This design was run with a modified .lib file in place of the original IHP SG13G2 PDK's. Gate delays, capacitances and power were changed (see the excerpt below), so these are not the results of the original IHP SG13G2. The PDK's .lef, .gds and wire RC files are unchanged.

## config.mk

```make
export PLATFORM = ihp-sg13g2
export DESIGN_NAME = branch_resolve_ctrl
export DESIGN_NICKNAME = d
export VERILOG_FILES = /design/src/rtl/lx32_branch_pkg.sv /design/src/rtl/branch_history_table.sv /design/src/rtl/branch_resolve_ctrl.sv
export SDC_FILE = /design/constraint.sdc
export NUM_CORES = 1
export LEC_CHECK = 0
export ABC_CLOCK_PERIOD_IN_PS = 4450
export BUFFER_PORTS_ARGS = -buffer_cell sg13g2_buf_2
export CAP_MARGIN = 20
export CELL_PAD_IN_SITES_DETAIL_PLACEMENT = 0
export CELL_PAD_IN_SITES_GLOBAL_PLACEMENT = 1
export CORE_MARGIN = 25
export CORE_UTILIZATION = 40
export CTS_CLUSTER_DIAMETER = 60
export DETAILED_ROUTE_END_ITERATION = 6
export GPL_TIMING_DRIVEN = 0
export LIB_FILES = /design/modified/sg13g2_stdcell_typ_1p20V_25C.lib
export PLACE_DENSITY = 0.74
export SYNTH_ARGS = -nofsm -noshare
export SYNTH_HDL_FRONTEND = slang
export SYNTH_SLANG_ARGS = --single-unit
```

## constraint.sdc

```tcl
create_clock -name clk -period 4.45 [get_ports clk]
set_input_delay 0.89 -clock clk [delete_from_list [all_inputs] [get_ports clk]]
set_output_delay 0.89 -clock clk [all_outputs]
set_load 0.02 [all_outputs]
```

## src/rtl/lx32_branch_pkg.sv

```systemverilog
// Shared types for the LX32 branch resolution path: FSM states, predictor
// counter type and the saturating-counter update rule.
package lx32_branch_pkg;

  typedef enum logic {
    BP_IDLE     = 1'b0,
    BP_REDIRECT = 1'b1
  } bp_state_e;

  localparam int BHT_CTR_W = 2;

  typedef logic [BHT_CTR_W-1:0] bht_ctr_t;

  localparam bht_ctr_t BHT_RESET_VAL = 2'b01;

  // Saturating 2-bit counter step: toward 3 when taken, toward 0 otherwise.
  function automatic bht_ctr_t bht_next(input bht_ctr_t ctr, input logic taken);
    bht_ctr_t nxt;
    nxt = ctr;
    if (taken && ctr != 2'b11) begin
      nxt = ctr + 2'd1;
    end else if (!taken && ctr != 2'b00) begin
      nxt = ctr - 2'd1;
    end
    return nxt;
  endfunction

endpackage

```

## src/rtl/branch_history_table.sv

```systemverilog
// Bimodal predictor table: combinational lookup, one saturating update per
// cycle, every entry restored to weakly not-taken on reset.
module branch_history_table
  import lx32_branch_pkg::*;
#(
  parameter int DEPTH = 64,
  parameter int IDX_W = $clog2(DEPTH)
) (
  input  logic             clk,
  input  logic             rst,
  input  logic [IDX_W-1:0] rd_idx,
  output logic             rd_taken,
  input  logic             wr_en,
  input  logic [IDX_W-1:0] wr_idx,
  input  logic             wr_taken
);

  bht_ctr_t ctr_q [DEPTH];
  bht_ctr_t rd_ctr;

  // A same-cycle write to rd_idx lands on the edge, so lookups see the old value.
  assign rd_ctr   = ctr_q[rd_idx];
  assign rd_taken = rd_ctr[1];

  // NOTE: this array is reset on purpose; decode must see a defined prediction
  // after reset, so it is built from flops rather than an unresettable RAM.
  always_ff @(posedge clk or posedge rst) begin
    if (rst) begin
      for (int i = 0; i < DEPTH; i++) begin
        ctr_q[i] <= BHT_RESET_VAL;
      end
    end else if (wr_en) begin
      ctr_q[wr_idx] <= bht_next(ctr_q[wr_idx], wr_taken);
    end
  end

endmodule

```

## src/rtl/branch_resolve_ctrl.sv

```systemverilog
// EX-stage branch resolution: mispredict detection, redirect handshake to
// fetch with front-end flush, predictor training and branch statistics.
module branch_resolve_ctrl
  import lx32_branch_pkg::*;
#(
  parameter int WIDTH     = 32,
  parameter int BHT_DEPTH = 64
) (
  input  logic             clk,
  input  logic             rst,
  input  logic             ex_valid,
  input  logic             ex_is_branch,
  input  logic             ex_is_jump,
  input  logic [WIDTH-1:0] ex_pc,
  input  logic [WIDTH-1:0] ex_target,
  input  logic             ex_pred_taken,
  input  logic             branch_taken,
  input  logic [WIDTH-1:0] id_pc,
  output logic             id_pred_taken,
  output logic             redirect_valid,
  output logic [WIDTH-1:0] redirect_pc,
  input  logic             redirect_ready,
  output logic             flush_front,
  output logic             stall_ex,
  output logic [31:0]      branch_cnt,
  output logic [31:0]      mispred_cnt
);

  localparam int IDX_W = $clog2(BHT_DEPTH);

  bp_state_e        state_q;
  logic             redirect_valid_q;
  logic [WIDTH-1:0] redirect_pc_q;
  logic             flush_q;
  logic             stall_q;
  logic [31:0]      branch_cnt_q, branch_cnt_d;
  logic [31:0]      mispred_cnt_q, mispred_cnt_d;

  logic             resolve;
  logic             actual;
  logic             mispredict;
  logic [WIDTH-1:0] correct_pc;

  // Wrong-path EX contents during REDIRECT are ignored by gating on IDLE.
  assign resolve    = ex_valid & (ex_is_branch | ex_is_jump) & (state_q == BP_IDLE);
  assign actual     = ex_is_jump | branch_taken;
  assign mispredict = resolve & (actual != ex_pred_taken);
  assign correct_pc = actual ? ex_target : ex_pc + WIDTH'(4);

  // Only the index bits of the decode PC address the table.
  logic unused_id_pc;
  assign unused_id_pc = ^{id_pc[WIDTH-1:IDX_W+2], id_pc[1:0]};

  branch_history_table #(
    .DEPTH (BHT_DEPTH),
    .IDX_W (IDX_W)
  ) u_bht (
    .clk      (clk),
    .rst      (rst),
    .rd_idx   (id_pc[IDX_W+1:2]),
    .rd_taken (id_pred_taken),
    .wr_en    (resolve & ex_is_branch),
    .wr_idx   (ex_pc[IDX_W+1:2]),
    .wr_taken (branch_taken)
  );

  // NOTE: next-state logic assigns defaults before any condition so no path
  // leaves a variable unassigned, which would otherwise infer a latch.
  always_comb begin
    branch_cnt_d  = branch_cnt_q;
    mispred_cnt_d = mispred_cnt_q;
    if (resolve) begin
      branch_cnt_d = branch_cnt_q + 32'd1;
    end
    if (mispredict) begin
      mispred_cnt_d = mispred_cnt_q + 32'd1;
    end
  end

  // NOTE: sequential state uses non-blocking assignments so every register
  // samples pre-edge values regardless of statement order.
  always_ff @(posedge clk or posedge rst) begin
    if (rst) begin
      state_q          <= BP_IDLE;
      redirect_valid_q <= 1'b0;
      redirect_pc_q    <= '0;
      flush_q          <= 1'b0;
      stall_q          <= 1'b0;
    end else begin
      case (state_q)
        BP_IDLE: begin
          if (mispredict) begin
            state_q          <= BP_REDIRECT;
            redirect_valid_q <= 1'b1;
            redirect_pc_q    <= correct_pc;
            flush_q          <= 1'b1;
            stall_q          <= 1'b1;
          end
        end
        BP_REDIRECT: begin
          if (redirect_ready) begin
            state_q          <= BP_IDLE;
            redirect_valid_q <= 1'b0;
            flush_q          <= 1'b0;
            stall_q          <= 1'b0;
          end
        end
        default: begin
          state_q          <= BP_IDLE;
          redirect_valid_q <= 1'b0;
          flush_q          <= 1'b0;
          stall_q          <= 1'b0;
        end
      endcase
    end
  end

  always_ff @(posedge clk or posedge rst) begin
    if (rst) begin
      branch_cnt_q  <= '0;
      mispred_cnt_q <= '0;
    end else begin
      branch_cnt_q  <= branch_cnt_d;
      mispred_cnt_q <= mispred_cnt_d;
    end
  end

  assign redirect_valid = redirect_valid_q;
  assign redirect_pc    = redirect_pc_q;
  assign flush_front    = flush_q;
  assign stall_ex       = stall_q;
  assign branch_cnt     = branch_cnt_q;
  assign mispred_cnt    = mispred_cnt_q;

endmodule

```

## ihp-sg13g2_excerpts/config.mk

```make
# Some lines of ihp-sg13g2/config.mk
# A value set with ?= is a default, which the design's own settings replace.
export DONT_USE_CELLS += \
sg13g2_lgcp_1 \
sg13g2_sighold \
sg13g2_slgcp_1 \
sg13g2_dfrbp_2
export MIN_ROUTING_LAYER    ?= Metal2
export MAX_ROUTING_LAYER    ?= Metal5
```

## ihp-sg13g2_excerpts/tech.lef

```lef
# Some lines of ihp-sg13g2/lef/sg13g2_tech.lef
LAYER Metal2
  TYPE ROUTING ;
  DIRECTION VERTICAL ;
  PITCH 0.48 ;
  WIDTH 0.20 ;
END Metal2
LAYER Metal3
  TYPE ROUTING ;
  DIRECTION HORIZONTAL ;
  PITCH 0.42 ;
  WIDTH 0.20 ;
END Metal3
LAYER Metal4
  TYPE ROUTING ;
  DIRECTION VERTICAL ;
  PITCH 0.48 ;
  WIDTH 0.20 ;
END Metal4
LAYER Metal5
  TYPE ROUTING ;
  DIRECTION HORIZONTAL ;
  PITCH 0.42 ;
  WIDTH 0.20 ;
END Metal5
# Some lines of ihp-sg13g2/lef/sg13g2_stdcell.lef
SITE CoreSite
  CLASS CORE ;
  SIZE 0.48 BY 3.78 ;
END CoreSite
```

## ihp-sg13g2_excerpts/setRC.tcl

```tcl
# Some lines of ihp-sg13g2/setRC.tcl
# kohm/um and pF/um, for estimates until the routed wires are extracted.
set_layer_rc -layer Metal2 -resistance 2.53519E-03 -capacitance 1.69121E-04
set_layer_rc -layer Metal3 -resistance 1.54329E-03 -capacitance 1.82832E-04
set_layer_rc -layer Metal4 -resistance 6.31424E-04 -capacitance 1.66454E-04
set_layer_rc -layer Metal5 -resistance 6.84051E-04 -capacitance 8.57431E-05
set_wire_rc -signal -resistance 2.07259E-03 -capacitance 1.73072E-04
set_wire_rc -clock -resistance 2.48603E-03 -capacitance 1.44812E-04
```

## ihp-sg13g2_excerpts/modified/cells.lib

```liberty
/* modified .lib (not the original values) */
/* An excerpt, not the whole library; the values are the modified ones that the flow read. Cells:
   for some kinds of gate, the type with the most instances after synthesis (run 1). It also covers
   part of the worst setup path after layout (run 1). Some of that path's arcs have their delay
   table, with only the index points near the path's slews and loads. Of an arc's conditions, only
   those that set its delay on the path are kept. Further tables are examples, with their first few
   index points only. Everything else is left out. */
/* /design/modified/sg13g2_stdcell_typ_1p20V_25C.lib (modified) */
library (sg13g2_stdcell_typ_1p20V_25C) {
  delay_model : table_lookup;
  capacitive_load_unit (1,pf);
  leakage_power_unit : "1pW";
  time_unit : "1ns";
  voltage_unit : "1V";
  nom_voltage : 1.2;
  power_lut_template (POWER_7x7ds1) {
    variable_1 : input_transition_time;
    variable_2 : total_output_net_capacitance;
  }
  lu_table_template (TIMING_DELAY_7x7ds1) {
    variable_1 : input_net_transition;
    variable_2 : total_output_net_capacitance;
  }
  power_lut_template (passive_POWER_7x1ds1) {
    variable_1 : input_transition_time;
  }
  cell (sg13g2_a221oi_1) {
    area : 14.5152;
    pin (Y) {
      direction : "output";
      function : "!((A1*A2)+(B1*B2)+C1)";
      timing () {
        related_pin : "B1";
        timing_sense : negative_unate;
        timing_type : combinational;
        when : "(A1 * !A2 * B2 * !C1)";
        cell_rise (TIMING_DELAY_7x7ds1) {
          index_1 ("0.0186, 0.0966");
          index_2 ("0.001, 0.0234, 0.039");
          values ( \
            "0.0553526, 0.171815, 0.251596", \
            "0.0708209, 0.189051, 0.269179" \
          );
        }
      }
    }
    pin (A1) {
      direction : "input";
      capacitance : 0.00293688;
    }
    pin (A2) {
      direction : "input";
      capacitance : 0.00297245;
    }
    pin (B1) {
      direction : "input";
      capacitance : 0.00289528;
    }
    pin (B2) {
      direction : "input";
      capacitance : 0.00299038;
    }
    pin (C1) {
      direction : "input";
      capacitance : 0.00282734;
    }
  }
  cell (sg13g2_a22oi_1) {
    area : 10.8486;
    cell_leakage_power : 80.5417;
    pin (Y) {
      direction : "output";
      function : "!((A1*A2)+(B1*B2))";
    }
    pin (A1) {
      direction : "input";
      capacitance : 0.00307257;
    }
    pin (A2) {
      direction : "input";
      capacitance : 0.00306473;
    }
    pin (B1) {
      direction : "input";
      capacitance : 0.00300749;
    }
    pin (B2) {
      direction : "input";
      capacitance : 0.00298524;
    }
  }
  cell (sg13g2_and2_1) {
    area : 9.072;
    cell_leakage_power : 59.1723;
    pin (X) {
      direction : "output";
      function : "(A*B)";
    }
    pin (A) {
      direction : "input";
      capacitance : 0.00221203;
    }
    pin (B) {
      direction : "input";
      capacitance : 0.00220642;
    }
  }
  cell (sg13g2_and4_1) {
    area : 14.5152;
    pin (X) {
      direction : "output";
      function : "(A*B*C*D)";
      timing () {
        related_pin : "A";
        timing_sense : positive_unate;
        timing_type : combinational;
        cell_rise (TIMING_DELAY_7x7ds1) {
          index_1 ("0.0966, 0.174");
          index_2 ("0.001, 0.0234, 0.039");
          values ( \
            "0.102141, 0.161463, 0.193759", \
            "0.119582, 0.179555, 0.212066" \
          );
        }
      }
    }
    pin (A) {
      direction : "input";
      capacitance : 0.0020617;
    }
    pin (B) {
      direction : "input";
      capacitance : 0.00217134;
    }
    pin (C) {
      direction : "input";
      capacitance : 0.00216734;
    }
    pin (D) {
      direction : "input";
      capacitance : 0.00217426;
    }
  }
  cell (sg13g2_buf_1) {
    area : 7.2576;
    cell_leakage_power : 81.6346;
    pin (X) {
      direction : "output";
      function : "A";
    }
    pin (A) {
      direction : "input";
      capacitance : 0.00233129;
    }
  }
  cell (sg13g2_buf_8) {
    area : 23.5872;
    pin (X) {
      direction : "output";
      function : "A";
      timing () {
        related_pin : "A";
        timing_sense : positive_unate;
        timing_type : combinational;
        cell_rise (TIMING_DELAY_7x7ds1) {
          index_1 ("0.0186, 0.0966, 0.174");
          index_2 ("0.001, 0.1872, 0.312");
          values ( \
            "0.0419028, 0.0965332, 0.129434", \
            "0.0702589, 0.125771, 0.15856", \
            "0.088707, 0.145692, 0.17841" \
          );
        }
      }
    }
    pin (A) {
      direction : "input";
      capacitance : 0.00882275;
    }
  }
  cell (sg13g2_dfrbpq_1) {
    area : 48.9888;
    cell_leakage_power : 357.361;
    pin (Q) {
      direction : "output";
      function : "IQ";
      timing () {
        related_pin : "CLK";
        timing_sense : non_unate;
        timing_type : rising_edge;
        cell_rise (TIMING_DELAY_7x7ds1) {
          index_1 ("0.0186, 0.0966");
          index_2 ("0.001, 0.0234, 0.039");
          values ( \
            "0.107855, 0.152874, 0.182762", \
            "0.133779, 0.179194, 0.209162" \
          );
        }
      }
    }
    pin (CLK) {
      direction : "input";
      capacitance : 0.00293586;
      internal_power () {
        rise_power (passive_POWER_7x1ds1) {
          index_1 ("0.0186, 0.0966");
          values ( \
            "0.0174539, 0.0168436" \
          );
        }
      }
    }
    pin (D) {
      direction : "input";
      capacitance : 0.0015048;
    }
    pin (RESET_B) {
      direction : "input";
      capacitance : 0.00539186;
    }
    ff (IQ,IQN) {
      clear : "RESET_B'";
      clocked_on : "CLK";
      next_state : "D";
    }
  }
  cell (sg13g2_inv_1) {
    area : 5.4432;
    cell_leakage_power : 48.5125;
    pin (Y) {
      direction : "output";
      function : "!(A)";
      timing () {
        related_pin : "A";
        timing_sense : negative_unate;
        timing_type : combinational;
        cell_rise (TIMING_DELAY_7x7ds1) {
          index_1 ("0.0186, 0.0966");
          index_2 ("0.001, 0.0234");
          values ( \
            "0.0137783, 0.0568809", \
            "0.0266884, 0.0853439" \
          );
        }
      }
    }
    pin (A) {
      direction : "input";
      capacitance : 0.00289612;
    }
  }
  cell (sg13g2_mux4_1) {
    area : 38.1024;
    cell_leakage_power : 334.782;
    pin (X) {
      direction : "output";
      function : "(A0*(!S0*!S1))+(A1*(S0*!S1))+(A2*(!S0*S1))+(A3*(S0*S1))";
      timing () {
        related_pin : "S0";
        timing_sense : negative_unate;
        timing_type : combinational;
        when : "(A2 * !A3 * S1)";
        cell_fall (TIMING_DELAY_7x7ds1) {
          index_1 ("0.174, 0.3294");
          index_2 ("0.001, 0.0234");
          values ( \
            "0.171392, 0.224664", \
            "0.19592, 0.249066" \
          );
        }
      }
      internal_power () {
        related_pin : "S1";
        rise_power (POWER_7x7ds1) {
          index_1 ("0.0186, 0.0966, 0.174");
          index_2 ("0.001, 0.0234");
          values ( \
            "0.0119727, 0.0124544", \
            "0.0124451, 0.0130286", \
            "0.0128829, 0.0133242" \
          );
        }
      }
    }
    pin (A0) {
      direction : "input";
      capacitance : 0.00233722;
    }
    pin (A1) {
      direction : "input";
      capacitance : 0.00231818;
    }
    pin (A2) {
      direction : "input";
      capacitance : 0.00233608;
    }
    pin (A3) {
      direction : "input";
      capacitance : 0.00238796;
    }
    pin (S0) {
      direction : "input";
      capacitance : 0.00692898;
    }
    pin (S1) {
      direction : "input";
      capacitance : 0.00421516;
    }
  }
  cell (sg13g2_nand2_1) {
    area : 7.2576;
    cell_leakage_power : 56.0595;
    pin (Y) {
      direction : "output";
      function : "!(A*B)";
    }
    pin (A) {
      direction : "input";
      capacitance : 0.00277049;
    }
    pin (B) {
      direction : "input";
      capacitance : 0.002859;
    }
  }
  cell (sg13g2_nand3_1) {
    area : 9.072;
    pin (Y) {
      direction : "output";
      function : "!(A*B*C)";
      timing () {
        related_pin : "A";
        timing_sense : negative_unate;
        timing_type : combinational;
        cell_fall (TIMING_DELAY_7x7ds1) {
          index_1 ("0.0966, 0.174");
          index_2 ("0.001, 0.0234");
          values ( \
            "0.0680322, 0.212739", \
            "0.0839205, 0.247282" \
          );
        }
      }
    }
    pin (A) {
      direction : "input";
      capacitance : 0.00276458;
    }
    pin (B) {
      direction : "input";
      capacitance : 0.00288911;
    }
    pin (C) {
      direction : "input";
      capacitance : 0.00286;
    }
  }
  cell (sg13g2_nor2_1) {
    area : 7.2576;
    cell_leakage_power : 33.9986;
    pin (Y) {
      direction : "output";
      function : "!(A+B)";
      timing () {
        related_pin : "A";
        timing_sense : negative_unate;
        timing_type : combinational;
        cell_rise (TIMING_DELAY_7x7ds1) {
          index_1 ("0.0186, 0.0966, 0.174");
          index_2 ("0.001, 0.0234");
          values ( \
            "0.0327194, 0.134875", \
            "0.0511763, 0.159151", \
            "0.061205, 0.180333" \
          );
        }
      }
    }
    pin (A) {
      direction : "input";
      capacitance : 0.00255417;
    }
    pin (B) {
      direction : "input";
      capacitance : 0.00245201;
    }
  }
  cell (sg13g2_o21ai_1) {
    area : 9.072;
    cell_leakage_power : 82.316;
    pin (Y) {
      direction : "output";
      function : "!((A1+A2)*B1)";
      timing () {
        related_pin : "A1";
        timing_sense : negative_unate;
        timing_type : combinational;
        cell_rise (TIMING_DELAY_7x7ds1) {
          index_1 ("0.0186, 0.0966, 0.174");
          index_2 ("0.001, 0.0234");
          values ( \
            "0.0541416, 0.181138", \
            "0.0772321, 0.207386", \
            "0.092246, 0.22985" \
          );
        }
      }
      internal_power () {
        related_pin : "B1";
        rise_power (POWER_7x7ds1) {
          index_1 ("0.0186, 0.0966, 0.174");
          index_2 ("0.001, 0.0234");
          values ( \
            "0.00160531, 0.00209212", \
            "0.00145993, 0.00186839", \
            "0.00160048, 0.00173127" \
          );
        }
      }
    }
    pin (A1) {
      direction : "input";
      capacitance : 0.00242752;
    }
    pin (A2) {
      direction : "input";
      capacitance : 0.00240523;
    }
    pin (B1) {
      direction : "input";
      capacitance : 0.00231093;
    }
  }
  cell (sg13g2_or2_1) {
    area : 9.072;
    cell_leakage_power : 52.8517;
    pin (X) {
      direction : "output";
      function : "(A+B)";
      timing () {
        related_pin : "A";
        timing_sense : positive_unate;
        timing_type : combinational;
        cell_rise (TIMING_DELAY_7x7ds1) {
          index_1 ("0.0186, 0.0966");
          index_2 ("0.001, 0.0234");
          values ( \
            "0.0360747, 0.0782982", \
            "0.0598595, 0.102418" \
          );
        }
      }
    }
    pin (A) {
      direction : "input";
      capacitance : 0.00195031;
    }
    pin (B) {
      direction : "input";
      capacitance : 0.00181472;
    }
  }
  cell (sg13g2_xnor2_1) {
    area : 14.5152;
    cell_leakage_power : 81.8021;
    pin (Y) {
      direction : "output";
      function : "!(A^B)";
      timing () {
        related_pin : "A";
        timing_sense : non_unate;
        timing_type : combinational;
        cell_rise (TIMING_DELAY_7x7ds1) {
          index_1 ("0.0186, 0.0966");
          index_2 ("0.001, 0.0234, 0.039");
          values ( \
            "0.0511323, 0.17523, 0.259766", \
            "0.0770215, 0.205468, 0.290346" \
          );
        }
      }
    }
    pin (A) {
      direction : "input";
      capacitance : 0.00624019;
    }
    pin (B) {
      direction : "input";
      capacitance : 0.00564802;
    }
  }
}
```

(results with the modified .lib)
* Word level (Yosys, flattened, before mapping) *
Cells that the tools add are included.
W data, S select, Z words.

word-level totals
  bits in registers = 226
  input port bits = 104
  output and inout port bits = 100

cells by class
  add/subtract/negate cells = 5
  magnitude comparators = 3
  equal/unequal tests = 4
  multiplexer cells = 19
  bitwise gates (word level) = 9
  reduce and logical (&&, ||, !) cells = 7

operators by type and width
  operator                 count
  $bwmux W128              1
  $add A32 B1 Y32 const B  2
  $add A32 B3 Y32 const B  1
  $mux W32                 1
  $bmux W2 S6              2
  $mux W2                  8
  $ge A7 B7 Y1 const B     2
  $not A6 Y7               2
  $demux W2 S6             1
  $lt A7 B1 Y1 const B     1
  $ne A2 B2 Y1 const B     3
  $and A1 B1 Y1            4
  $mux W1                  4
  $pmux W1 S2              2
  $reduce_and A2 Y1        2
  $logic_and A1 B1 Y1      3
  $add A2 B1 Y2 const B    1
  $or A1 B1 Y1             2
  $reduce_bool A2 Y1       1
  $sub A2 B1 Y2 const B    1
  $logic_not A1 Y1         1
  $ne A1 B1 Y1             1
  $not A1 Y1               1

* Logic depth before layout (Yosys ltp) *
Gate-level depths: netlist (run 1).

  word-level depth = 10
  gate-level depth with buffers = 14
  depth with buffers taken out = 7

* Cells and area by module *
From an unflattened synthesis (run 1), not the netlist that was laid out.

unflattened totals
  cells, all modules = 1577
  area total of the unflattened synthesis = 25238.1 um^2

by module, submodules not included
  module                instances  cells each  area an instance (um^2)
  branch_history_table  1          1055        16050.0
  branch_resolve_ctrl   1          522         9188.1

* Worst setup path after synthesis (run 1) *
OpenSTA, ideal clock, no wires.

  path kind = input to output
  start = input port id_pc[2]
  end = output port id_pred_taken
  arrival time = 1.715 ns
  required time = 3.560 ns
  setup slack = 1.845 ns
  stages on the path = 7
  buffers on the path = 2
  cell sequence = buf_1 > buf_1 > mux4_1 > mux4_1 > mux2_1 > nor2_1 > a21oi_1

on the way
  word-level cells in the longest chain between the ends = 4

RTL lines
  what                                         RTL line                    text
  from (decl)                                  branch_resolve_ctrl.sv:18   input logic [WIDTH-1:0] id_pc,
  $not A6 Y7 (not written as such)             branch_history_table.sv:22  assign rd_ctr = ctr_q[rd_idx];
  $bmux W2 S6                                  branch_history_table.sv:22
  $mux W2 (not written as such) (2 in series)  branch_history_table.sv:22
  to (decl)                                    branch_resolve_ctrl.sv:19   output logic id_pred_taken,

No other way between the ends. The select of a mux whose other input is x is not followed.

* Final worst setup path (run 1) *
  start = input port ex_pc[2]
  end = register u_bht.ctr_q[116] (netlist bit)

on the way
  word-level cells in the longest chain between the ends = 10
  elaborated cells between the ends (all ways) = 19
  classes of those cells = add/sub: 2; order compare: 2; eq/ne: 1; mux: 9; bitwise: 1; reduce/logical: 4

RTL lines
  what                                                   RTL line                    text
  from (decl)                                            branch_resolve_ctrl.sv:14   input logic [WIDTH-1:0] ex_pc,
  $not A6 Y7 (not written as such) (*)                   branch_history_table.sv:33  ctr_q[wr_idx] <= bht_next(ctr_q[wr_idx], wr_taken);
  branches (longest 8 deep; another with $sub A2 B1 Y2)  --
  $bwmux W128 (*)                                        branch_history_table.sv:33
  to (signal, indexed assignment)                        branch_history_table.sv:33
  to (decl)                                              branch_history_table.sv:18  bht_ctr_t ctr_q [DEPTH];

Mark *: on every way between the ends. The select of a mux whose other input is x is not followed.
A chain may end at the register's enable or synchronous reset.

* Use of the excerpt's cells after synthesis (run 1) *
instances and area
  cell              count  total area (um^2)
  o21ai_1           235    2131.9
  dfrbpq_1          226    11071.5
  nor2_1            180    1306.4
  buf_1             159    1154.0
  nand2_1           133    965.3
  nand3_1           108    979.8
  a22oi_1           76     824.5
  xnor2_1           56     812.9
  mux4_1            41     1562.2
  a221oi_1          41     595.1
  and2_1            21     190.5
  inv_1             20     108.9
  and4_1            13     188.7
  or2_1             10     90.7
  buf_8             3      70.8
  other types (17)  287    3467.3
  total             1609   25520.3

* Worst setup path after layout (run 1), arc by arc *
Loads are pin plus wire capacitance. Wire resistance can move a delay away from a plain table lookup.

start of the path
  path kind = input to register
  arrival at the input port = 0.8900 ns

arc by arc
  cell      timing arc  edge in and out  input wire delay (ns)  slew at the input (ns)  load (pF)  cell delay (ns)
  buf_2     A to X      rise to rise     0.0001                 0.0002                  0.0452     0.0852
  buf_8     A to X      rise to rise     0.0011                 0.0754                  0.0440     0.0748
  buf_1     A to X      rise to rise     0.0005                 0.0271                  0.0857     0.2175
  buf_4     A to X      rise to rise     0.0030                 0.2641                  0.0257     0.1420
  buf_1     A to X      rise to rise     0.0003                 0.0385                  0.0802     0.2100
  buf_4     A to X      rise to rise     0.0015                 0.2471                  0.0313     0.1420
  buf_1     A to X      rise to rise     0.0003                 0.0413                  0.0804     0.2111
  mux4_1    S0 to X     rise to fall     0.0037                 0.2480                  0.0070     0.1974
  a21o_1    A1 to X     fall to fall     0.0001                 0.0346                  0.0050     0.0636
  a221oi_1  B1 to Y     fall to rise     0.0000                 0.0190                  0.0082     0.0927
  and4_1    A to X      rise to rise     0.0001                 0.0976                  0.0054     0.1139
  buf_4     A to X      rise to rise     0.0000                 0.0336                  0.0185     0.0699
  buf_1     A to X      rise to rise     0.0002                 0.0265                  0.0729     0.1916
  buf_2     A to X      rise to rise     0.0010                 0.2250                  0.0344     0.1370
  buf_1     A to X      rise to rise     0.0001                 0.0625                  0.0782     0.2144
  buf_1     A to X      rise to rise     0.0011                 0.2412                  0.0353     0.1628
  buf_1     A to X      rise to rise     0.0002                 0.1127                  0.0506     0.1713
  nand3_1   A to Y      rise to fall     0.0010                 0.1583                  0.0066     0.1206
  nand3_1   B to Y      fall to rise     0.0001                 0.0945                  0.0040     0.0654

at the end point
  arrival time = 3.5876 ns
  required time = 4.5815 ns
  setup slack = 0.9938 ns

(results with the modified .lib)
==> metrics.yaml, run 1 <==
status:
  outcome: "finished, final reports clean"
clock_tree:
  path_clk_slew_ns: 0.02
  cts_root_buf: "buf_8"
  cts.sink_count: 226
  clk_path_buf_depth: 3
  cts_buffers: 48
  cts-htree-levels: 3
  clock_latency_ns: 0.23
  postCtsHoldBufs: 0
  postCtsSetupRepairBufs: 0
  cts_tree: "built"
  ctsResizeCount: 0
power:
  leakage_nw: 1879
  p_int_mw: 8.013
  ir_drop_mv: 10.42
  clock_power_share_pct: 35.6
  p_sw_share_pct: 15.38
  p_sw_mw: 1.457
  comb_power_share_pct: 11.0
  power_density_nw_per_um2: 309.0
  pwr-share-seq_pct: 53.5
layout:
  fin_area_um2: 30650
  drive_gt1_share_pct: 13.89
  area_growth_pct: 20.09
  nNetsFinal: 2096
  n_antenna_cell: 0
  final_cells: 2016
  post-route-util_pct: 48.75
drt:
  routed_via_density: 7.194
  dr_wl_metal3_um: 38620
  drc: 0
  wl_per_cell_um: 39.99
  highest_layer: "Metal5"
  detail_route.first_pass.iterations: 5
  drt_iter0_markers: 1169
  wl_um: 80630
  wl_metal4_um: 7377
  drt-metal2-wl_um: 34290
  vias: 14500
  antenna_left: 0
logic_synthesis:
  ys.flop_type: "dfrbpq_1"
  yosysMostFrequentCell: "o21ai_1"
  synthCells: 1609
  yosys_warnings: 1
  synthTopCellsByCount: "o21ai_1, dfrbpq_1, nor2_1, buf_1, nand2_1"
  synth_largest_area_cell: "dfrbpq_1"
  ys_ff_latch: 226
  synth_fp_nets: 1713
  yosys.area.top_type_share_pct: 43.38
  synth_area_um2: 25520
  netlist_top_cells_area: "dfrbpq_1, o21ai_1, mux4_1"
  synthDistinctLibCells: 32
  yosysSeqAreaShare_pct: 43.38
  syn_area_per_cell_um2: 15.86
floorplanning:
  fp.dieH_um: 302.6
  taps: 0
  start_util_pct: 40.60
  core-area_um2: 62870
  io_pins: 204
  fp.dieW_um: 302.6
  die_area_um2: 91570
  placementRows: 66
critical_path:
  path_class: "input port to register"
  arrival_ns: 3.59
  critPathLaunchType: "input port"
  crit_path_max_fanout: 8
  critPathCaptureType: "register"
  critical_path_required_ns: 4.58
  r2r_slack_ns: 2.58
placement:
  dp.cells: 1942
  globalplace.congestion: 0.5849
  portBuffers: 166
  postPlaceCellArea_um2: 28240
  place_hpwl_um: 63750
  post-place-ws_ns: 0.8792
sta:
  period_share_pct: 77.67
  setup-violations-final: 0
  worst_pin_slew_ns: 0.2966
  rsz0062_at_grt: "false"
  slew_violations: 0
  fin_ws_ns: 0.9938
  max_freq_mhz: 289.3
  finalHoldViolCount: 0
  setup_tns_ns: 0
  skew_ns: 0.01387
  min_period_ns: 3.456
  slew_headroom_pct: 88.17
  fanout_violations: 0
global_routing:
  globalRouteTotalUtil_pct: 11.16
  first_global_vias: 14380
  grt_max_degree: 9
  antenna_found_initial: 0
  overflow: 0
  grt_pass1_wl_um: 116400
flow_run:
  max-cap-violations: 0
worst_hold_path:
  min_path_type: "register to register"
==> power groups by stage <==
stage | registers [mW] | logic [mW] | clock network (mW)
2_1_floorplan | 5.15 | 0.519 | 0
3_3_place_gp | 5.13 | 0.943 | 0
3_5_place_dp | 5.09 | 1.02 | 0
4_1_cts | 5.06 | 1.03 | 3.36
5_1_grt | 5.09 | 1.10 | 3.45
6_report | 5.06 | 1.04 | 3.37
==> cells in the final DEF (no fill, tap or decap), drive strengths merged <==
cell type  count
a21o          10
a21oi         28
a221oi        41
a22oi         76
and2          21
and3          10
and4          13
buf          589
dfrbpq       226
inv           36
mux2          24
mux4          41
nand2        133
nand2b        15
nand3        108
nand3b        38
nand4         56
nor2         180
nor2b          3
nor3          18
nor4           9
o21ai        235
or2           10
or3            2
or4            3
xnor2         56
xor2          35
==> stage by stage <==
step | total power [mW] | hold WS (ns)
3_3_place_gp | 6.076 | 0.1745
4_1_cts | 9.453 | 0.1872
3_5_place_dp | 6.110 | 0.1831
6_report | 9.472 | 0.1865
5_1_grt | 9.636 | 0.2001
2_1_floorplan | 5.665 | 0.1713
==> critical path, stage by stage <==
cell      delay [ns]
buf_2           0.09
buf_8           0.07
buf_1           0.22
buf_4           0.14
buf_1           0.21
buf_4           0.14
buf_1           0.21
mux4_1          0.20
a21o_1          0.06
a221oi_1        0.09
and4_1          0.11
buf_4           0.07
buf_1           0.19
buf_2           0.14
buf_1           0.21
buf_1           0.16
buf_1           0.17
nand3_1         0.12
nand3_1         0.07
==> cells by family after synthesis <==
| logic type | share of synthesized area (%) |
|---|---|
| buffers and inverters | 6.719 |
| AO/OA/AOI/OAI | 15.41 |
| AND/OR/NAND/NOR | 21.49 |
| XOR/XNOR | 5.176 |
| flip-flops | 43.38 |
| multiplexers | 7.828 |
==> sequential cells by signal, indices dropped and copies added (netlist names) <==
register,flops
u_bht.ctr_q,128
branch_cnt,32
mispred_cnt,32
redirect_pc,32
stall_ex,1
state_q,1
==> area by class of cell <==
type / count / area [um2]
fillers: 3685 / 32220
flip-flops and latches: 226 / 11070
inverters: 20 / 108.9
plain buffers: 198 / 1606
clock buffers: 58 / 2283
multi-input cells: 1165 / 12740
clock inverters: 16 / 127.0
repair buffers: 333 / 2718
==> final timing paths <==
check,from,endpoint,cells past startpoint
min reg2reg,state_q$_DFF_PP0_,stall_ex$_DFFE_PP0P_,1
max reg2reg,u_bht.ctr_q[9]$_DFFE_PP0P_,u_bht.ctr_q[116]$_DFFE_PP1P_,13
min in group asynchronous,rst,u_bht.ctr_q[98]$_DFFE_PP1P_,3
max,ex_pc[2],u_bht.ctr_q[116]$_DFFE_PP1P_,19
min,state_q$_DFF_PP0_,stall_ex$_DFFE_PP0P_,1
max in group asynchronous,rst,u_bht.ctr_q[17]$_DFFE_PP0P_,6
==> layer usage <==
layer	vias up	global-route usage [%]
Metal2	6897	24.47
Metal5	-	0
Metal4	39	1.608
Metal1	6785	-
Metal3	783	19.18
No activity file was read; power rests on OpenSTA's default activity.
==> run 2: changes to the inputs <==
--- a/config.mk
+++ b/config.mk
@@ -5,7 +5,8 @@
 export SDC_FILE = /design/constraint.sdc
 export NUM_CORES = 1
 export LEC_CHECK = 0
-export ABC_CLOCK_PERIOD_IN_PS = 4450
+export ABC_AREA = 1
+export ABC_CLOCK_PERIOD_IN_PS = 3100
 export BUFFER_PORTS_ARGS = -buffer_cell sg13g2_buf_2
 export CAP_MARGIN = 20
 export CELL_PAD_IN_SITES_DETAIL_PLACEMENT = 0
@@ -16,7 +17,7 @@
 export DETAILED_ROUTE_END_ITERATION = 6
 export GPL_TIMING_DRIVEN = 0
 export LIB_FILES = /design/modified/sg13g2_stdcell_typ_1p20V_25C.lib
-export PLACE_DENSITY = 0.74
+export PLACE_DENSITY = 0.8
 export SYNTH_ARGS = -nofsm -noshare
 export SYNTH_HDL_FRONTEND = slang
 export SYNTH_SLANG_ARGS = --single-unit
==> constraint.sdc (replaced) <==
create_clock -name clk -period 3.1 [get_ports clk]
set_input_delay 0.62 -clock clk [delete_from_list [all_inputs] [get_ports clk]]
set_output_delay 0.62 -clock clk [all_outputs]
set_load 0.02 [all_outputs]
(results with the modified .lib)
==> run 2 against run 1 <==
Core utilization grew 0.70 points. Synthesized area decreased by 16%. Non-clock buffer count decreased by 202. Via count fell by 22%. Critical path depth is 1 lower. Die area decreased by 14%. Sequential power increased by 44%. Worst setup slack got worse by 0.42 ns. Register-to-register slack worse by 1.2 ns.
==> metrics.yaml, run 2 <==
sta:
  skew_ns: 0.008446
  worst_pin_slew_ns: 0.5231
  rsz0062_at_grt: "false"
  max_freq_mhz: 396.6
  slew_headroom_pct: 79.14
  finalHoldViolCount: 0
  slew_violations: 0
  holdWs_ns: 0.1862
  fanout_violations: 0
  setup_tns_ns: 0
  period_share_pct: 81.34
  setup-violations-final: 0
  min_period_ns: 2.522
power:
  pwr-share-seq_pct: 55.7
  clock_power_share_pct: 35.1
  ir_drop_mv: 7.175
  p_sw_mw: 1.900
  leakage_nw: 1538
  finalPower_mw: 13.08
  p_int_mw: 11.17
  p_sw_share_pct: 14.53
  power_density_nw_per_um2: 506.0
  comb_power_share_pct: 9.2
critical_path:
  critPathLaunch: "ex_pc[2]"
  arrival_ns: 2.66
  worstPathCellList: "buf_2 > nor2_1 > buf_1 > inv_1 > buf_1 > buf_1 > nor2_1 > nor3_1 > a221oi_1 > nand3b_1 > a221oi_1 > nand3_1 > a21oi_1 > buf_1 > buf_1 > buf_1 > buf_1 > a21oi_1"
  path_class: "input port to register"
  crit_path_frequent_cell: "buf_1"
  max_stage_delay_ns: 0.24
  critical_path_required_ns: 3.23
  r2r_slack_ns: 1.43
  critPathCaptureType: "register"
  crit_slowest_cell: "buf_1"
  critPathLaunchType: "input port"
  timing.rr.start: "u_bht.ctr_q[116]$_DFFE_PP1P_"
  crit_path_max_fanout: 8
logic_synthesis:
  synth_fp_nets: 1563
  ys_ff_latch: 226
  ys.flop_type: "dfrbpq_1"
  yosysMostFrequentCell: "nor2_1"
  synth_area_um2: 21360
  synth_largest_area_cell: "dfrbpq_1"
  synthDistinctLibCells: 31
  yosysSeqAreaShare_pct: 51.85
  yosys_warnings: 1
  synthCells: 1459
  netlist_top_cells_area: "dfrbpq_1, nor2_1, a21oi_1"
  yosys.area.top_type_share_pct: 51.85
  syn_area_per_cell_um2: 14.64
  synthTopCellsByCount: "nor2_1, a21oi_1, dfrbpq_1, inv_1, nand2_1"
layout:
  layout_common_cells: "nor2_1, a21oi_1, dfrbpq_1"
  multi_input_area_um2: 8751
  nNetsFinal: 1870
  final_common_cell: "nor2_1"
  drive_gt1_share_pct: 14.51
  largest_reg_flops: 128
  final_cells: 1785
  num-fill-cells: 3024
  ff_latch_area_um2: 11070
  area_growth_pct: 21.01
  top_register: "u_bht.ctr_q"
  n_antenna_cell: 0
worst_hold_path:
  min_path_type: "register to register"
  hold_start: "redirect_pc[13]$_DFFE_PP0P_"
global_routing:
  grt_max_degree: 9
  globalRouteTotalUtil_pct: 9.424
  overflow: 0
  first_global_vias: 11280
  antenna_found_initial: 0
  grt_pass1_wl_um: 85490
clock_tree:
  path_clk_slew_ns: 0.02
  cts.sink_count: 226
  cts_buffers: 42
  clock_latency_ns: 0.22
  postCtsSetupRepairBufs: 0
  cts_tree: "built"
  cts_root_buf: "buf_8"
  clk_path_buf_depth: 3
  cts-htree-levels: 3
  postCtsHoldBufs: 0
  ctsResizeCount: 0
drt:
  antenna_left: 0
  wl_per_cell_um: 32.75
  wl_um: 58460
  drc: 0
  detail_route.first_pass.iterations: 5
  vias: 11270
  routed_via_density: 6.311
  drt_iter0_markers: 734
placement:
  place_hpwl_um: 45920
  globalplace.congestion: 0.5414
  portBuffers: 170
  dp.cells: 1722
floorplanning:
  die_area_um2: 78990
  fp.dieW_um: 281.1
  io_pins: 204
  start_util_pct: 40.87
  core-area_um2: 52250
  fp.dieH_um: 281.1
  taps: 0
  placementRows: 60
status:
  outcome: "finished, final reports clean"
flow_run:
  max-cap-violations: 0
==> run 2: changes by cell type after synthesis, moves of 28 or more <==
cell / delta
a21oi_1: +222
o21ai_1: -206
nor2_1: +170
inv_1: +158
buf_1: -97
nand3_1: -80
nand2_1: -57
a22oi_1: -44
nand4_1: -43
mux4_1: -41
nand3b_1: -36
a221oi_1: -28
nor3_1: +28
==> run 2: layer usage <==
metal / vias to the layer above / global-route usage, % / wire (um)
Metal2: 5270 / 22.30 / 28360
Metal4: 19 / 0.6448 / 3502
Metal1: 5575 / - / -
Metal3: 402 / 15.47 / 26490
Metal5: - / 0 / 106
==> run 2: power by group through the flow <==
stage	logic, mW	registers, mW	clock network (mW)
floorplan	0.537	7.39	0
global placement	1.12	7.33	0
detailed placement	1.20	7.31	0
CTS	1.20	7.28	4.60
global route	1.31	7.32	4.72
finish	1.20	7.28	4.59
==> run 2: through the flow <==
step                utilization, %  instance area, um2  setup slack, ns
floorplan                        -               21360            1.026
global placement             43.82               22900           0.3862
detailed placement           45.11               23570           0.3623
CTS                          49.45               25840           0.6083
global route                 49.45               25840           0.4338
finish                       49.45               25840           0.5784
==> run 2: layout make-up <==
type | instances | area share, %
plain buffers | 66 | 2.071
inverters | 182 | 3.869
flip-flops and latches | 226 | 42.84
clock inverters | 8 | 0.2177
repair buffers | 263 | 8.580
multi-input cells | 985 | 33.86
clock buffers | 55 | 8.559
==> run 2: cells by family (layout without fill, tap and decap cells) <==
kind of cell	count (synthesis)	after routing	synth area share, %
and+or+nand+nor	611	611	23.20
muxes	3	3	0.2549
xor gates and xnor gates	43	43	2.923
buffers and inverters	248	574	7.180
DFF	226	226	51.85
AOI/OAI and AO/OA	328	328	14.60
==> run 2: final timing paths <==
check,end,cells past startpoint
max,u_bht.ctr_q[52]$_DFFE_PP1P_,18
min,redirect_pc[13]$_DFFE_PP0P_,2
max reg2reg,u_bht.ctr_q[52]$_DFFE_PP1P_,12
min reg2reg,redirect_pc[13]$_DFFE_PP0P_,2
max in group asynchronous,u_bht.ctr_q[88]$_DFFE_PP1P_,7
min in group asynchronous,branch_cnt[27]$_DFFE_PP0P_,3
==> run 2: worst max-delay path: cells and delay by family <==
| family | cells | cell delay (ns) |
|---|---|---|
| and+or+nand+nor | 5 | 0.55 |
| buffers and inverters | 9 | 1.19 |
| AOI/OAI and AO/OA | 4 | 0.29 |
==> run 3: changes to the inputs <==
--- a/config.mk
+++ b/config.mk
@@ -6,7 +6,7 @@
 export NUM_CORES = 1
 export LEC_CHECK = 0
 export ABC_AREA = 1
-export ABC_CLOCK_PERIOD_IN_PS = 3100
+export ABC_CLOCK_PERIOD_IN_PS = 2460
 export BUFFER_PORTS_ARGS = -buffer_cell sg13g2_buf_2
 export CAP_MARGIN = 20
 export CELL_PAD_IN_SITES_DETAIL_PLACEMENT = 0
@@ -17,7 +17,7 @@
 export DETAILED_ROUTE_END_ITERATION = 6
 export GPL_TIMING_DRIVEN = 0
 export LIB_FILES = /design/modified/sg13g2_stdcell_typ_1p20V_25C.lib
-export PLACE_DENSITY = 0.8
+export PLACE_DENSITY = 0.77
 export SYNTH_ARGS = -nofsm -noshare
 export SYNTH_HDL_FRONTEND = slang
 export SYNTH_SLANG_ARGS = --single-unit
==> constraint.sdc (replaced) <==
create_clock -name clk -period 2.46 [get_ports clk]
set_input_delay 0.492 -clock clk [delete_from_list [all_inputs] [get_ports clk]]
set_output_delay 0.492 -clock clk [all_outputs]
set_load 0.02 [all_outputs]
(results with the modified .lib)
==> run 3 against run 2 <==
Sequential power rose by 26%. Non-clock buffer count increased by 1. Final cell count is essentially flat. Routed wire length decreased by 1.6%. Worst hold slack lost 0.0027 ns. Via count shrank 0.38%. Clock power is 23% higher. Critical path type unchanged. Critical endpoint is now u_bht.ctr_q[66]$_DFFE_PP1P_.
==> metrics.yaml, run 3 (synthesis results as in run 2) <==
power:
  leakage_nw: 1526
  power_density_nw_per_um2: 632.8
  ir_drop_mv: 16.34
clock_tree:
  cts_buffers: 42
  clk_path_buf_depth: 3
  postCtsSetupRepairBufs: 0
  cts_root_buf: "buf_8"
  cts_tree: "built"
  cts-htree-levels: 3
  ctsResizeCount: 0
  postCtsHoldBufs: 0
  clock_latency_ns: 0.22
  cts.sink_count: 226
  path_clk_slew_ns: 0.02
drt:
  wl_um: 57550
  antenna_left: 0
  routed_via_density: 6.284
  detail_route.first_pass.iterations: 4
  vias: 11220
  wl_per_cell_um: 32.22
  drc: 0
  drt_iter0_markers: 736
critical_path:
  crit_path_frequent_cell: "buf_1"
  critical_path_required_ns: 2.59
  arrival_ns: 2.53
  crit_slowest_cell: "buf_1"
  cp_num_buf_inv: 9
  worstPathCellList: "buf_2 > inv_1 > nor2_1 > buf_1 > inv_1 > buf_1 > nor2_1 > nor4_1 > a221oi_1 > nand3b_1 > a221oi_1 > nand3_1 > a21oi_1 > buf_1 > buf_1 > buf_1 > buf_1 > a21oi_1"
  r2r-end: "u_bht.ctr_q[66]$_DFFE_PP1P_"
  rr_worst_depth: 13
  worst_path_dominant_cell_family: "buffers and inverters"
  critPathCaptureType: "register"
  timing.rr.start: "u_bht.ctr_q[120]$_DFFE_PP1P_"
  path_class: "input port to register"
  crit_path_max_fanout: 8
  critPathLaunchType: "input port"
  max_stage_delay_ns: 0.22
  r2r_slack_ns: 0.78
layout:
  final_cells: 1786
  nNetsFinal: 1871
  n_antenna_cell: 0
  layout_common_cells: "nor2_1, a21oi_1, dfrbpq_1"
  top_register: "u_bht.ctr_q"
  post-route-util_pct: 49.38
  area_growth_pct: 20.83
  num-fill-cells: 3110
  largest_reg_flops: 128
  drive_gt1_share_pct: 14.67
  final_common_cell: "nor2_1"
  fin_area_um2: 25800
placement:
  dp.cells: 1723
  postPlaceCellArea_um2: 23580
  globalplace.congestion: 0.5304
  portBuffers: 170
  place_hpwl_um: 44510
worst_hold_path:
  hold_path_depth: 2
  hold_start: "redirect_pc[10]$_DFFE_PP0P_"
  hold_path_end: "redirect_pc[10]$_DFFE_PP0P_"
  min_path_type: "register to register"
sta:
  finalHoldViolCount: 0
  fanout_violations: 0
  setup-violations-final: 0
  slew_violations: 0
  worst_pin_slew_ns: 0.5427
  holdWs_ns: 0.1835
  max_freq_mhz: 416.9
  min_period_ns: 2.399
  period_share_pct: 97.51
  slew_headroom_pct: 78.36
  rsz0062_at_grt: "false"
  skew_ns: 0.01022
  setup_tns_ns: 0
floorplanning:
  fp.dieH_um: 281.1
  taps: 0
  fp.dieW_um: 281.1
  start_util_pct: 40.87
  io_pins: 204
  placementRows: 60
  die_area_um2: 78990
  core-area_um2: 52250
global_routing:
  overflow: 0
  antenna_found_initial: 0
  first_global_vias: 11260
  grt_pass1_wl_um: 84460
  globalRouteTotalUtil_pct: 9.286
  grt_max_degree: 9
status:
  outcome: "finished, final reports clean"
flow_run:
  max-cap-violations: 0
run 3: cell count changes in the layout (fill, tap and decap cells not counted):
cell,previous run,this run
buf_16,42,41
buf_2,170,171
buf_8,16,15
inv_1,182,180
inv_2,6,9
inv_4,2,3
run 3: layer usage:
layer | routed length, um | global-route usage [%]
Metal4 | 2497 | 0.2025
Metal2 | 28430 | 21.78
Metal3 | 26470 | 15.74
Metal5 | 152 | 0
run 3: final cells by class:
type                       instances  area (um2)  area share (%)
sequential                       226       11070           42.91
multi-input combinational        985        8751           33.91
inverter                         182       999.7           3.874
buffer                            66       535.2           2.074
timing repair buffer             264        2226           8.627
clock inverter                    10       78.02          0.3023
clock buffer                      53        2143           8.304
run 3: power breakdown:
part           internal, mW  total (mW)  switching [mW]
clock                  4.34        5.66            1.31
sequential             8.94        9.17           0.228
combinational         0.677        1.51           0.828
run 3: worst register-to-register path: cells and delay by family (launching register included):
kind	cells	stage delay (ns)
AO/OA/AOI/OAI	4	0.31
buffers and inverters	4	0.61
flip-flops	1	0.12
AND/OR/NAND/NOR	5	0.55
run 3: through the flow:
step / power, mW / setup slack [ns]
4_1_cts: 16.36 / 0.09014
2_1_floorplan: 9.984 / 0.5143
5_1_grt: 16.68 / 0.01154
3_3_place_gp: 10.64 / -0.1504
3_5_place_dp: 10.71 / -0.1503
6_report: 16.33 / 0.06132
run 3: worst max path at each step:
stage | start | endpoint | slack, ns | cells after the start
6_report | ex_pc[2] | u_bht.ctr_q[66]$_DFFE_PP1P_ | 0.06 | 18
4_1_cts | ex_pc[2] | u_bht.ctr_q[66]$_DFFE_PP1P_ | 0.09 | 18
5_1_grt | ex_pc[2] | u_bht.ctr_q[80]$_DFFE_PP1P_ | 0.01 | 18
3_3_place_gp | rst | u_bht.ctr_q[19]$_DFFE_PP0P_ | -0.15 | 2
3_5_place_dp | ex_pc[2] | u_bht.ctr_q[76]$_DFFE_PP1P_ | -0.15 | 18
2_1_floorplan | rst | branch_cnt[0]$_DFFE_PP0P_ | 0.51 | 1
